--- src/rtl/charge_session_ctrl.sv ---
// Coin-charger session controller: keyed amount entry, conversion to seconds, 1 s countdown.
// Optional mid-session top-up is compiled in with `define CHARGE_SESSION_TOPUP_EN.
module charge_session_ctrl #(
  parameter int CLK_HZ       = 1000,
  parameter int MAX_AMOUNT   = 20,
  parameter int MAX_DIGITS   = 2,
  parameter int SEC_PER_UNIT = 2,
  parameter int AMT_W        = 5,
  parameter int TIME_W       = 6
) (
  input  logic              clk,
  input  logic              rst_n,
  input  logic              key_pressed,
  input  logic [3:0]        key_value,
  input  logic              start,
  input  logic              cancel,
  output logic [AMT_W-1:0]  amount,
  output logic [TIME_W-1:0] remaining_time,
  output logic              timing,
  output logic              done
);

  localparam int PRE_W  = (CLK_HZ > 1) ? $clog2(CLK_HZ) : 1;
  localparam int DIG_W  = 3;
  // Wide enough for amount*10+9 and remaining_time plus a full top-up, no overflow.
  localparam int WIDE_W = AMT_W + TIME_W + 8;

  localparam logic [WIDE_W-1:0] MAX_AMT_W = WIDE_W'(MAX_AMOUNT);
  localparam logic [WIDE_W-1:0] MAX_TIM_W = WIDE_W'(MAX_AMOUNT * SEC_PER_UNIT);
  localparam logic [WIDE_W-1:0] SPU_W     = WIDE_W'(SEC_PER_UNIT);
  localparam logic [WIDE_W-1:0] TEN_W     = WIDE_W'(10);
  localparam logic [WIDE_W-1:0] ONE_W     = WIDE_W'(1);
  localparam logic [PRE_W-1:0]  PRE_TC    = PRE_W'(CLK_HZ - 1);
  localparam logic [PRE_W-1:0]  PRE_ONE   = PRE_W'(1);
  localparam logic [DIG_W-1:0]  DIG_MAX   = DIG_W'(MAX_DIGITS);
  localparam logic [DIG_W-1:0]  DIG_ONE   = DIG_W'(1);

  typedef enum logic [1:0] {IDLE = 2'd0, ENTRY = 2'd1, CHARGE = 2'd2} state_t;

  state_t             state_r, state_s;
  logic [DIG_W-1:0]   digits_r, digits_s;
  logic [PRE_W-1:0]   presc_r, presc_s;
  logic [WIDE_W-1:0]  amt_n_s, rt_n_s, key_w_s, amt_w_s, rt_w_s, acc_s;
  logic               key_ok_s, tick_s, timing_s, done_s;
`ifdef CHARGE_SESSION_TOPUP_EN
  logic [WIDE_W-1:0]  add_s;
`endif

  function automatic logic [WIDE_W-1:0] sat(input logic [WIDE_W-1:0] a,
                                            input logic [WIDE_W-1:0] cap);
    sat = (a > cap) ? cap : a;
  endfunction

  assign key_ok_s = key_pressed & (key_value <= 4'd9);
  assign key_w_s  = WIDE_W'(key_value);
  assign amt_w_s  = WIDE_W'(amount);
  assign rt_w_s   = WIDE_W'(remaining_time);
  assign acc_s    = amt_w_s * TEN_W + key_w_s;
  assign tick_s   = (presc_r == PRE_TC);

  // Next-state and next-output computation for the session FSM.
  always_comb begin
    state_s  = state_r;
    amt_n_s  = amt_w_s;
    rt_n_s   = rt_w_s;
    digits_s = digits_r;
    presc_s  = presc_r;
    timing_s = timing;
    done_s   = 1'b0;
`ifdef CHARGE_SESSION_TOPUP_EN
    add_s    = '0;
`endif
    case (state_r)
      IDLE: begin
        if (cancel) begin
          state_s = IDLE;
        end else if (key_ok_s) begin
          amt_n_s  = sat(key_w_s, MAX_AMT_W);
          rt_n_s   = amt_n_s * SPU_W;
          digits_s = DIG_ONE;
          state_s  = ENTRY;
        end else begin
          state_s = IDLE;
        end
      end
      ENTRY: begin
        if (cancel || (start && (amt_w_s == '0))) begin
          state_s  = IDLE;
          amt_n_s  = '0;
          rt_n_s   = '0;
          digits_s = '0;
        end else if (start) begin
          state_s  = CHARGE;
          presc_s  = '0;
          timing_s = 1'b1;
        end else if (key_ok_s && (digits_r < DIG_MAX)) begin
          amt_n_s  = sat(acc_s, MAX_AMT_W);
          rt_n_s   = amt_n_s * SPU_W;
          digits_s = digits_r + DIG_ONE;
        end else begin
          state_s = ENTRY;
        end
      end
      CHARGE: begin
        presc_s = tick_s ? '0 : (presc_r + PRE_ONE);
        rt_n_s  = tick_s ? (rt_w_s - ONE_W) : rt_w_s;
`ifdef CHARGE_SESSION_TOPUP_EN
        if (key_ok_s) begin
          add_s   = sat(key_w_s, MAX_AMT_W - amt_w_s);
          amt_n_s = amt_w_s + add_s;
          rt_n_s  = sat(rt_w_s + add_s * SPU_W - (tick_s ? ONE_W : '0), MAX_TIM_W);
        end else begin
          amt_n_s = amt_w_s;
        end
`endif
        if (cancel || (rt_n_s == '0)) begin
          done_s   = ~cancel;
          state_s  = IDLE;
          amt_n_s  = '0;
          rt_n_s   = '0;
          digits_s = '0;
          presc_s  = '0;
          timing_s = 1'b0;
        end else begin
          state_s = CHARGE;
        end
      end
      default: begin
        state_s  = IDLE;
        amt_n_s  = '0;
        rt_n_s   = '0;
        digits_s = '0;
        presc_s  = '0;
        timing_s = 1'b0;
      end
    endcase
  end

  // State and registered outputs; rst_n is an active-high synchronous reset.
  always_ff @(posedge clk) begin
    if (rst_n) begin
      state_r        <= IDLE;
      digits_r       <= '0;
      presc_r        <= '0;
      amount         <= '0;
      remaining_time <= '0;
      timing         <= 1'b0;
      done           <= 1'b0;
    end else begin
      state_r        <= state_s;
      digits_r       <= digits_s;
      presc_r        <= presc_s;
      amount         <= amt_n_s[AMT_W-1:0];
      remaining_time <= rt_n_s[TIME_W-1:0];
      timing         <= timing_s;
      done           <= done_s;
    end
  end

endmodule

--- config.mk ---
export PLATFORM = ihp-sg13g2
export DESIGN_NAME = charge_session_ctrl
export DESIGN_NICKNAME = d
export VERILOG_FILES = /design/src/rtl/charge_session_ctrl.sv
export SDC_FILE = /design/constraint.sdc
export NUM_CORES = 1
export LEC_CHECK = 0
export ABC_AREA = 1
export BUFFER_PORTS_ARGS = -buffer_cell sg13g2_buf_4
export CAP_MARGIN = 20
export CORE_ASPECT_RATIO = 0.75
export CORE_UTILIZATION = 50
export CTS_BUF_LIST = sg13g2_buf_4 sg13g2_buf_8
export CTS_CLUSTER_DIAMETER = 120
export DETAILED_ROUTE_END_ITERATION = 8
export PLACE_DENSITY_LB_ADDON = 0.12
export SYNTH_ARGS = -nofsm -noshare
export SYNTH_HDL_FRONTEND = slang
export SYNTH_SLANG_ARGS = --single-unit
--- constraint.sdc ---
create_clock -name clk -period 1.3 [get_ports clk]
set_input_delay 0.13 -clock clk [delete_from_list [all_inputs] [get_ports clk]]
set_output_delay 0.13 -clock clk [all_outputs]
set_load 0.01 [all_outputs]
==> results.tsv, run 1 <==
metric	value	unit
status	finished with violations	
failed_checks	negative setup slack	
yosys_warnings	1	
multi_input_area	1836	sq um
path_buf_inv	2	
fillers	307	
vias_per_cell	5.123	
synth.area.top_cells	dfrbpq_1, nand2_1, nor2_1, nand3_1, inv_1	
finalPower	0.001875	W
htreeDepth	2	
slew_headroom	0.9132	
routed-via-count	1921	
hpwlAfterDp	5.336	mm
crit_family	simple AND/OR/NAND/NOR gates	
grt_pass1_wl	11.43	mm
crit_slowest_cell	dfrbpq_2	
nets	384	
initial_core_util	0.5189	
arrival	1.66	ns
whs	0.09459	ns
clk_latency	0.20	ns
dieWidth	128.6	microns
required	1.39	ns
period_needed	1.579	ns
grt_max_degree	9	
cap_violations	0	
dr.pass1.iters	4	
grt_antenna_before_repair	0	
cts.clk_slew.worst_paths	0.06	ns
cts_tree	built	
io_pins	22	
root_buffer	buf_4	
first_iter_violations	74	
cpPeakStageDelay	0.20	ns
ir_drop	7.012	mV
synth_area	3288	sq um
cts_buffer_depth	2	
synth_area_per_cell	12.64	sq um
cellPowerDensity	414.0	nW/um^2
holdCritPathClass	primary input to register	
syn_to_final_growth	37.75	%
cts_made_buffers	5	
numClockSinks	28	
drt-total-wl	7.060	mm
detail-route-antenna-nets	0	
coreArea	6336	sq um
synth.largest_area_cell	dfrbpq_1	
tightest_slew	0.2177	ns
ys_seq_area_frac	0.4172	
rsz0062_at_grt	yes	
pwr-share-comb	0.165	
num_rows	18	
tapCellCount	0	
fin_skew	0.007655	ns
hold_viol	0	
ys_seq_elements	28	
min_period_over_period	1.215	
cp-end-kind	register	
hold_buffers	0	
p_leak	138.5	nW
synthCells	260	
drv_fanout	0	
p_switching	0.0003853	W
p_int	0.001489	W
synth.distinct_cells	25	
setup-violations-final	26	
portBuffers	21	
grt_pass1_vias	2043	
synth_top_area_share	0.4172	
seq_area	1386	sq um
gr-usage-all-layers	0.07491	
rrSetupSlack	-0.28	ns
placed_cell_area	4139	sq um
gp_congestion	0.4490	
overflow	0	
clock.fmax	0.6333	GHz
start_kind	register	
netSwitchingFraction	0.2055	
clkPwrFrac	0.181	
die_height	105.2	microns
n_antenna_cell	0	
final.setup.worst_slack	-0.2790	ns
routedWlPerCell	18.83	microns
path_class	register to register	
final_cell_area	4529	sq um
crit_chain	nand3_1 > nor2_2 > nand4_1 > nor2_1 > nand3_1 > nand3_1 > nand2_2 > buf_8 > buf_1 > a21oi_2 > nor2_2 > nor2_2	
drc_errors	0	
die_area	13540	sq um
seqPwrFrac	0.654	
drive_above_1_share	0.2160	
cp_max_fo	4	
slew_violations	0	
## layout make-up
type / instances / area share
Multi-Input combinational cell: 198 / 0.4054
Sequential cell: 28 / 0.3061
Timing Repair Buffer: 84 / 0.1859
Tie cell: 28 / 0.04487
Inverter: 30 / 0.03926
Clock buffer: 5 / 0.01603
Clock inverter: 2 / 0.002404
## path summary, 6_finish.rpt
check	startpoint	to	cells past startpoint
worst max-delay path	presc_r[1]	remaining_time[1]	12
worst min-delay path	rst_n	state_r[1]	2
worst max register to register	presc_r[1]	remaining_time[1]	12
worst min register to register	digits_r[2]	digits_r[2]	1
## metal layers
metal   up-vias  part of all wire  wire length (microns)  global-route usage
Metal1     1046                 -                      -                   -
Metal2      804              0.48                   3383              0.1644
Metal3       66              0.48                   3369              0.1377
Metal4        5             0.040                    282                   0
Metal5        -            0.0035                     25                   0
## timing repair
action	in CTS	in global routing
pin swaps	15	17
setup buffers	11	9
endpoints found under the setup margin	25	27
gates resized for setup	19	26
## logic make-up (layout without fill, tap and decap cells)
| family | count (synthesis) | in the layout | share of synthesized area |
|---|---|---|---|
| flops | 28 | 28 | 0.4172 |
| other cells | 1 | 28 | 0.002208 |
| buf+inv | 33 | 121 | 0.05850 |
| compound gates | 27 | 27 | 0.07892 |
| xor+xnor | 12 | 12 | 0.05298 |
| simple gates | 159 | 159 | 0.3902 |
## cell usage after synthesis
cell type	n
nand2_1	67
nor2_1	35
inv_1	29
dfrbpq_1	28
nand3_1	19
a21oi_1	17
nor3_1	11
nor2b_1	8
o21ai_1	7
xnor2_1	7
nand2b_1	6
xor2_1	5
nand2_2	4
nand4_1	3
and2_1	2
buf_1	2
nand3b_1	2
a21o_1	1
a21oi_2	1
a221oi_1	1
and3_1	1
buf_2	1
inv_4	1
nor2_2	1
tiehi	1
## through the flow
step                setup TNS (ns)  cells  utilization  setup WS (ns)
CTS                         -2.335    370       0.6942        -0.1413
global placement            -1.649    353       0.6532       -0.09749
finish                      -5.931    375       0.7148        -0.2790
detailed placement          -2.589    353       0.6532        -0.1567
global route                -8.550    375       0.7148        -0.3733
floorplan                  -0.8302    287            -       -0.05264
## registers in the layout, indices dropped and copies added, names as in the netlist
signal	cells
presc_r	10
remaining_time	6
amount	5
digits_r	3
state_r	2
done	1
timing	1
## power groups by stage
stage / registers [W] / clock network [W] / logic (W)
after global routing: 0.00123 / 0.000383 / 0.000347
after floorplan: 0.00124 / 0 / 0.000159
after detailed placement: 0.00124 / 0 / 0.000276
final: 0.00123 / 0.000340 / 0.000310
after global placement: 0.00124 / 0 / 0.000272
after CTS: 0.00122 / 0.000349 / 0.000287
## cells in the final DEF (no fill, tap or decap), types with 2 or more instances in the layout
| master | netlist | layout |
|---|---|---|
| a21oi_1 | 17 | 13 |
| nand3_1 | 19 | 19 |
| buf_8 | 0 | 4 |
| nor2_1 | 35 | 26 |
| buf_1 | 2 | 51 |
| xor2_1 | 5 | 5 |
| nand2_1 | 67 | 58 |
| dfrbpq_1 | 28 | 20 |
| buf_4 | 0 | 26 |
| nor3_1 | 11 | 7 |
| xnor2_1 | 7 | 7 |
| nand3b_1 | 2 | 2 |
| nand2_2 | 4 | 13 |
| o21ai_1 | 7 | 7 |
| dfrbpq_2 | 0 | 8 |
| nor2_2 | 1 | 10 |
| tiehi | 1 | 28 |
| nand2b_1 | 6 | 6 |
| buf_2 | 1 | 8 |
| a21oi_2 | 1 | 5 |
| nor2b_1 | 8 | 7 |
| nand4_1 | 3 | 3 |
| nor3_2 | 0 | 4 |
| inv_1 | 29 | 30 |
| and2_1 | 2 | 2 |
No activity file was read; power rests on OpenSTA's default activity.
==> run 2, diff against run 1 <==
--- a/config.mk
+++ b/config.mk
@@ -14,6 +14,7 @@
 export CTS_CLUSTER_DIAMETER = 120
 export DETAILED_ROUTE_END_ITERATION = 8
 export PLACE_DENSITY_LB_ADDON = 0.12
+export RECOVER_POWER = 100
 export SYNTH_ARGS = -nofsm -noshare
 export SYNTH_HDL_FRONTEND = slang
 export SYNTH_SLANG_ARGS = --single-unit
==> run 2 against run 1 <==
The run still ends with negative setup slack unresolved. Clock power hardly changed. Die area stayed put. Routed wire length is 0.20% higher. Register-to-register slack hardly changed. Design area hardly changed. Combinational power is 2% lower. Via count is 0.78% lower. Setup slack better by 0.011 ns. Maximum frequency is 0.69% higher.
==> results.tsv, run 2 (synthesis gave the netlist of run 1 again) <==
metric	value	unit	change
status	finished with violations		
failed_checks	negative setup slack		
hold_buffers	0		unchanged
whs	0.09552	ns	+0.0009253 ns
routedWlPerCell	18.86	microns	+0.20%
gr-usage-all-layers	0.07491		unchanged
n_antenna_cell	0		unchanged
rsz0062_at_grt	yes		
final_common_cell	nand2_1		
root_buffer	buf_4		
routed-via-count	1906		-0.78%
cts_tree	built		
fin_skew	0.006028	ns	-0.001627 ns
final_cell_mix	nand2_1, buf_1, inv_1, tiehi, nor2_1		
ir_drop	7.019	mV	+0.10%
num_rows	18		unchanged
multi_input_area	1836	sq um	unchanged
first_iter_violations	81		+9.5%
drv_fanout	0		unchanged
portBuffers	21		unchanged
htreeDepth	2		unchanged
drt-total-wl	7.074	mm	+0.20%
arrival	1.65	ns	about the same
required	1.38	ns	about the same
syn_to_final_growth	37.69	%	about the same
nets	384		unchanged
fillers	308		+0.33%
period_needed	1.568	ns	-0.01081 ns
max_flop_register	presc_r		
cp_max_fo	4		unchanged
vias_per_cell	5.083		-0.78%
io_pins	22		unchanged
largest_reg_flops	10		unchanged
tightest_slew	0.2227	ns	+0.004938 ns
cts_made_buffers	5		unchanged
p_switching	0.0003825	W	-0.73%
drive_above_1_share	0.1840		-0.03200
drc_errors	0		unchanged
overflow	0		unchanged
holdCritPathClass	primary input to register		
numClockSinks	28		unchanged
initial_core_util	0.5189		unchanged
cap_violations	0		unchanged
p_leak	136.5	nW	-1.5%
grt_max_degree	9		unchanged
hold_viol	0		unchanged
grt_antenna_before_repair	0		unchanged
cellPowerDensity	412.7	nW/um^2	-0.30%
min_period_over_period	1.206		-0.008312
gp_congestion	0.4490		unchanged
slew_violations	0		unchanged
clock.fmax	0.6377	GHz	+0.69%
setup-violations-final	26		unchanged
final.setup.worst_slack	-0.2682	ns	+0.01081 ns
path_class	register to register		
finalPower	0.001868	W	-0.34%
dieWidth	128.6	microns	unchanged
detail-route-antenna-nets	0		unchanged
coreArea	6336	sq um	unchanged
cp-end-kind	register		
reg.largest.list	presc_r (10), remaining_time (6), amount (5)		
hpwlAfterDp	5.336	mm	unchanged
fin_util	0.7145		about the same
dr.pass1.iters	4		unchanged
min_delay_path_depth	2		unchanged
seqPwrFrac	0.656		+0.002
start_kind	register		
pwr-share-comb	0.163		-0.002
seq_area	1386	sq um	unchanged
die_area	13540	sq um	unchanged
tapCellCount	0		unchanged
die_height	105.2	microns	unchanged
grt_pass1_wl	11.43	mm	unchanged
slew_headroom	0.9112		-0.001970
p_int	0.001486	W	-0.24%
clk_latency	0.20	ns	about the same
grt_pass1_vias	2043		unchanged
cts.clk_slew.worst_paths	0.06	ns	about the same
reg2regPathDepth	12		unchanged
cts_buffer_depth	2		unchanged
netSwitchingFraction	0.2047		-0.0007914
clkPwrFrac	0.181		about the same
run 2: power groups by stage:
stage	clock (W)	combinational [W]	sequential (W)
after floorplan	0	0.000159	0.00124
after global placement	0	0.000272	0.00124
after detailed placement	0	0.000276	0.00124
after CTS	0.000349	0.000287	0.00122
after global routing	0.000383	0.000342	0.00123
final	0.000339	0.000305	0.00122
run 2: cell type report:
| class | instances | share of cell area |
|---|---|---|
| Clock buffer | 5 | 0.01603 |
| Clock inverter | 2 | 0.002405 |
| Inverter | 30 | 0.03928 |
| Multi-Input combinational cell | 198 | 0.4056 |
| Sequential cell | 28 | 0.3062 |
| Tie cell | 28 | 0.04489 |
| Timing Repair Buffer | 84 | 0.1856 |
run 2: critical path, stage by stage (launching register included):
cell and delay [ns]:
dfrbpq_2 0.20, nand3_1 0.12, nor2_2 0.11, nand4_1 0.20, nor2_1 0.14, nand3_1 0.14
nand3_1 0.11, nand2_2 0.09, buf_8 0.11, buf_1 0.07, a21oi_2 0.07, nor2_2 0.05
nor2_2 0.05
run 2: repair_timing:
action / 4_1_cts / 5_1_grt
setup buffers: 11 / 9
gates resized for setup: 19 / 26
setup endpoints to repair: 25 / 27
cloned: 0 / 0
pin swaps: 15 / 17
run 2: through the flow:
stage	setup TNS, ns	instances	area (sq um)	setup WS [ns]
after CTS	-2.335	370	4398	-0.1413
after global routing	-8.557	375	4527	-0.3733
after global placement	-1.649	353	4139	-0.09749
after floorplan	-0.8302	287	3496	-0.05264
final	-5.566	375	4527	-0.2682
after detailed placement	-2.589	353	4139	-0.1567
run 2: worst paths after layout:
path | from | endpoint | slack, ns
min reg2reg | digits_r[2] | digits_r[2] | 0.29
max reg2reg | presc_r[1] | remaining_time[1] | -0.27
min | rst_n | state_r[1] | 0.1
max | presc_r[1] | remaining_time[1] | -0.27
run 2: metal layers:
| metal | track usage | vias to the layer above | routed length (microns) |
|---|---|---|---|
| Metal1 | - | 1046 | - |
| Metal2 | 0.1644 | 798 | 3428 |
| Metal3 | 0.1377 | 60 | 3361 |
| Metal4 | 0 | 2 | 274 |
| Metal5 | 0 | - | 10 |
==> run 3, diff against run 2 <==
--- a/config.mk
+++ b/config.mk
@@ -9,7 +9,7 @@
 export BUFFER_PORTS_ARGS = -buffer_cell sg13g2_buf_4
 export CAP_MARGIN = 20
 export CORE_ASPECT_RATIO = 0.75
-export CORE_UTILIZATION = 50
+export CORE_UTILIZATION = 40
 export CTS_BUF_LIST = sg13g2_buf_4 sg13g2_buf_8
 export CTS_CLUSTER_DIAMETER = 120
 export DETAILED_ROUTE_END_ITERATION = 8
==> constraint.sdc (replaced) <==
create_clock -name clk -period 1.3 [get_ports clk]
set_input_delay 0.325 -clock clk [delete_from_list [all_inputs] [get_ports clk]]
set_output_delay 0.325 -clock clk [all_outputs]
set_load 0.01 [all_outputs]
==> run 3 against run 2 <==
The run still ends with negative setup slack unresolved. Clock-buffer cell count unchanged. Sequential share of layout area down 1.2 points. Worst hold slack better by 0.18 ns. Combinational power up 8.5%. Non-clock buffer count up 20.
==> results.tsv, run 3 (synthesis gave the netlist of run 1 again) <==
metric	value	unit	change
arrival	1.54	ns	-0.11 ns
required	1.37	ns	about the same
coreArea	7875	sq um	+24%
fin_skew	0.006923	ns	+0.0008948 ns
cts_tree	built		
overflow	0		unchanged
n_antenna_cell	0		unchanged
start_kind	register		
ir_drop	4.968	mV	-29%
drv_fanout	0		unchanged
root_buffer	buf_4		
clock.fmax	0.6832	GHz	+7.1%
seqPwrFrac	0.643		-0.013
final_cell_mix	buf_1, nand2_1, inv_1, tiehi, buf_4		
placed_cell_area	4316	sq um	+4.3%
final.setup.worst_slack	-0.1637	ns	+0.1045 ns
io_pins	22		unchanged
path_class	register to register		
die_height	113.5	microns	+7.9%
portBuffers	21		unchanged
cts_buffer_depth	2		unchanged
drc_errors	0		unchanged
initial_core_util	0.4175		-0.1014
die_area	15860	sq um	+17%
hold_viol	0		unchanged
vias_per_cell	4.894		-3.7%
hold_buffers	0		unchanged
final_cell_area	4692	sq um	+3.6%
p_int	0.001512	W	+1.8%
tapCellCount	0		unchanged
gr-usage-all-layers	0.06294		-0.01197
clk_latency	0.20	ns	about the same
min_period_over_period	1.126		-0.08037
hpwlAfterDp	5.404	mm	+1.3%
finalPower	0.001907	W	+2.1%
cp-end-kind	register		
tightest_slew	0.1872	ns	-0.03551 ns
dieWidth	139.7	microns	+8.6%
cellPowerDensity	406.5	nW/um^2	-1.5%
numClockSinks	28		unchanged
setup-violations-final	24		-7.7%
grt_max_degree	9		unchanged
final_common_cell	buf_1		
htreeDepth	2		unchanged
nets	404		+5.2%
num_rows	20		+2
cp_max_fo	7		+3
clkPwrFrac	0.184		+0.003
grt_antenna_before_repair	0		unchanged
p_switching	0.0003949	W	+3.2%
max_flop_register	presc_r		
drive_above_1_share	0.1995		+0.01549
drt-total-wl	6.984	mm	-1.3%
cap_violations	0		unchanged
largest_reg_flops	10		unchanged
p_leak	219.4	nW	+61%
netSwitchingFraction	0.2070		+0.002324
slew_violations	0		unchanged
routed-via-count	1938		+1.7%
slew_headroom	0.9254		+0.01416
syn_to_final_growth	42.72	%	
failed_checks	negative setup slack		
grt_pass1_vias	2057		+0.69%
holdCritPathClass	primary input to register		
grt_pass1_wl	11.30	mm	-1.1%
cts_made_buffers	5		unchanged
reg.largest.list	presc_r (10), remaining_time (6), amount (5)		
fin_util	0.5959		-0.1186
detail-route-antenna-nets	0		unchanged
whs	0.2799	ns	+0.1843 ns
routedWlPerCell	17.64	microns	-6.5%
status	finished with violations		
dr.pass1.iters	4		unchanged
cts.clk_slew.worst_paths	0.06	ns	about the same
period_needed	1.464	ns	-0.1045 ns
pwr-share-comb	0.173		+0.010
first_iter_violations	55		-32%
rsz0062_at_grt	yes		
gp_congestion	0.4624		+3.0%
==> run 3: worst paths after layout <==
| kind | cells after the start | to | from | slack, ns |
|---|---|---|---|---|
| max | 12 | amount[2] | presc_r[1] | -0.16 |
| min | 2 | remaining_time[0] | rst_n | 0.28 |
| max reg2reg | 12 | amount[2] | presc_r[1] | -0.16 |
| min reg2reg | 1 | digits_r[2] | digits_r[2] | 0.28 |
==> run 3: power groups by stage <==
stage,Sequential (W),Combinational [W],Clock [W]
3_5_place_dp,0.00124,0.000300,0
4_1_cts,0.00122,0.000324,0.000367
6_report,0.00123,0.000331,0.000350
5_1_grt,0.00123,0.000370,0.000404
3_3_place_gp,0.00124,0.000300,0
2_1_floorplan,0.00124,0.000160,0
==> run 3: critical path: stages, from the launching register on <==
cell,delay (ns)
dfrbpq_2,0.21
nand3_1,0.12
nor2_2,0.08
nand4_1,0.15
buf_2,0.13
nor2_2,0.07
nand3_1,0.09
nand3_1,0.09
buf_2,0.09
a21oi_2,0.07
buf_8,0.10
nand2_2,0.04
nor2b_1,0.11
==> run 3: what timing repair did <==
| action | in CTS | in global routing |
|---|---|---|
| pin swaps | 11 | 9 |
| endpoints found under the setup margin | 23 | 27 |
| endpoints found under the hold margin | 0 | 0 |
| cloned | 0 | 0 |
| gates resized for setup | 20 | 13 |
| setup buffers | 16 | 5 |
==> run 3: metal layers <==
layer	wire, microns	vias to the layer above	global-route usage
Metal3	3609	18	0.1182
Metal5	0	-	0
Metal2	3251	826	0.1352
Metal1	-	1094	-
Metal4	123	0	0
==> run 3: area by class of cell <==
class,count,area [sq um]
inverters,30,172.4
repair buffers,104,1016
clock buffers,5,72.58
clock inverters,3,16.33
fillers,467,3182
tie cells,28,203.2
flip-flops and latches,28,1383
multi-input cells,198,1829
==> run 3: through the flow <==
step,TNS [ns],cells,setup WS (ns)
after global placement,-2.926,367,-0.2040
after floorplan,-0.8300,287,-0.05264
after CTS,-1.978,391,-0.1166
final,-2.803,396,-0.1637
after detailed placement,-2.802,367,-0.1809
after global routing,-5.627,396,-0.2661
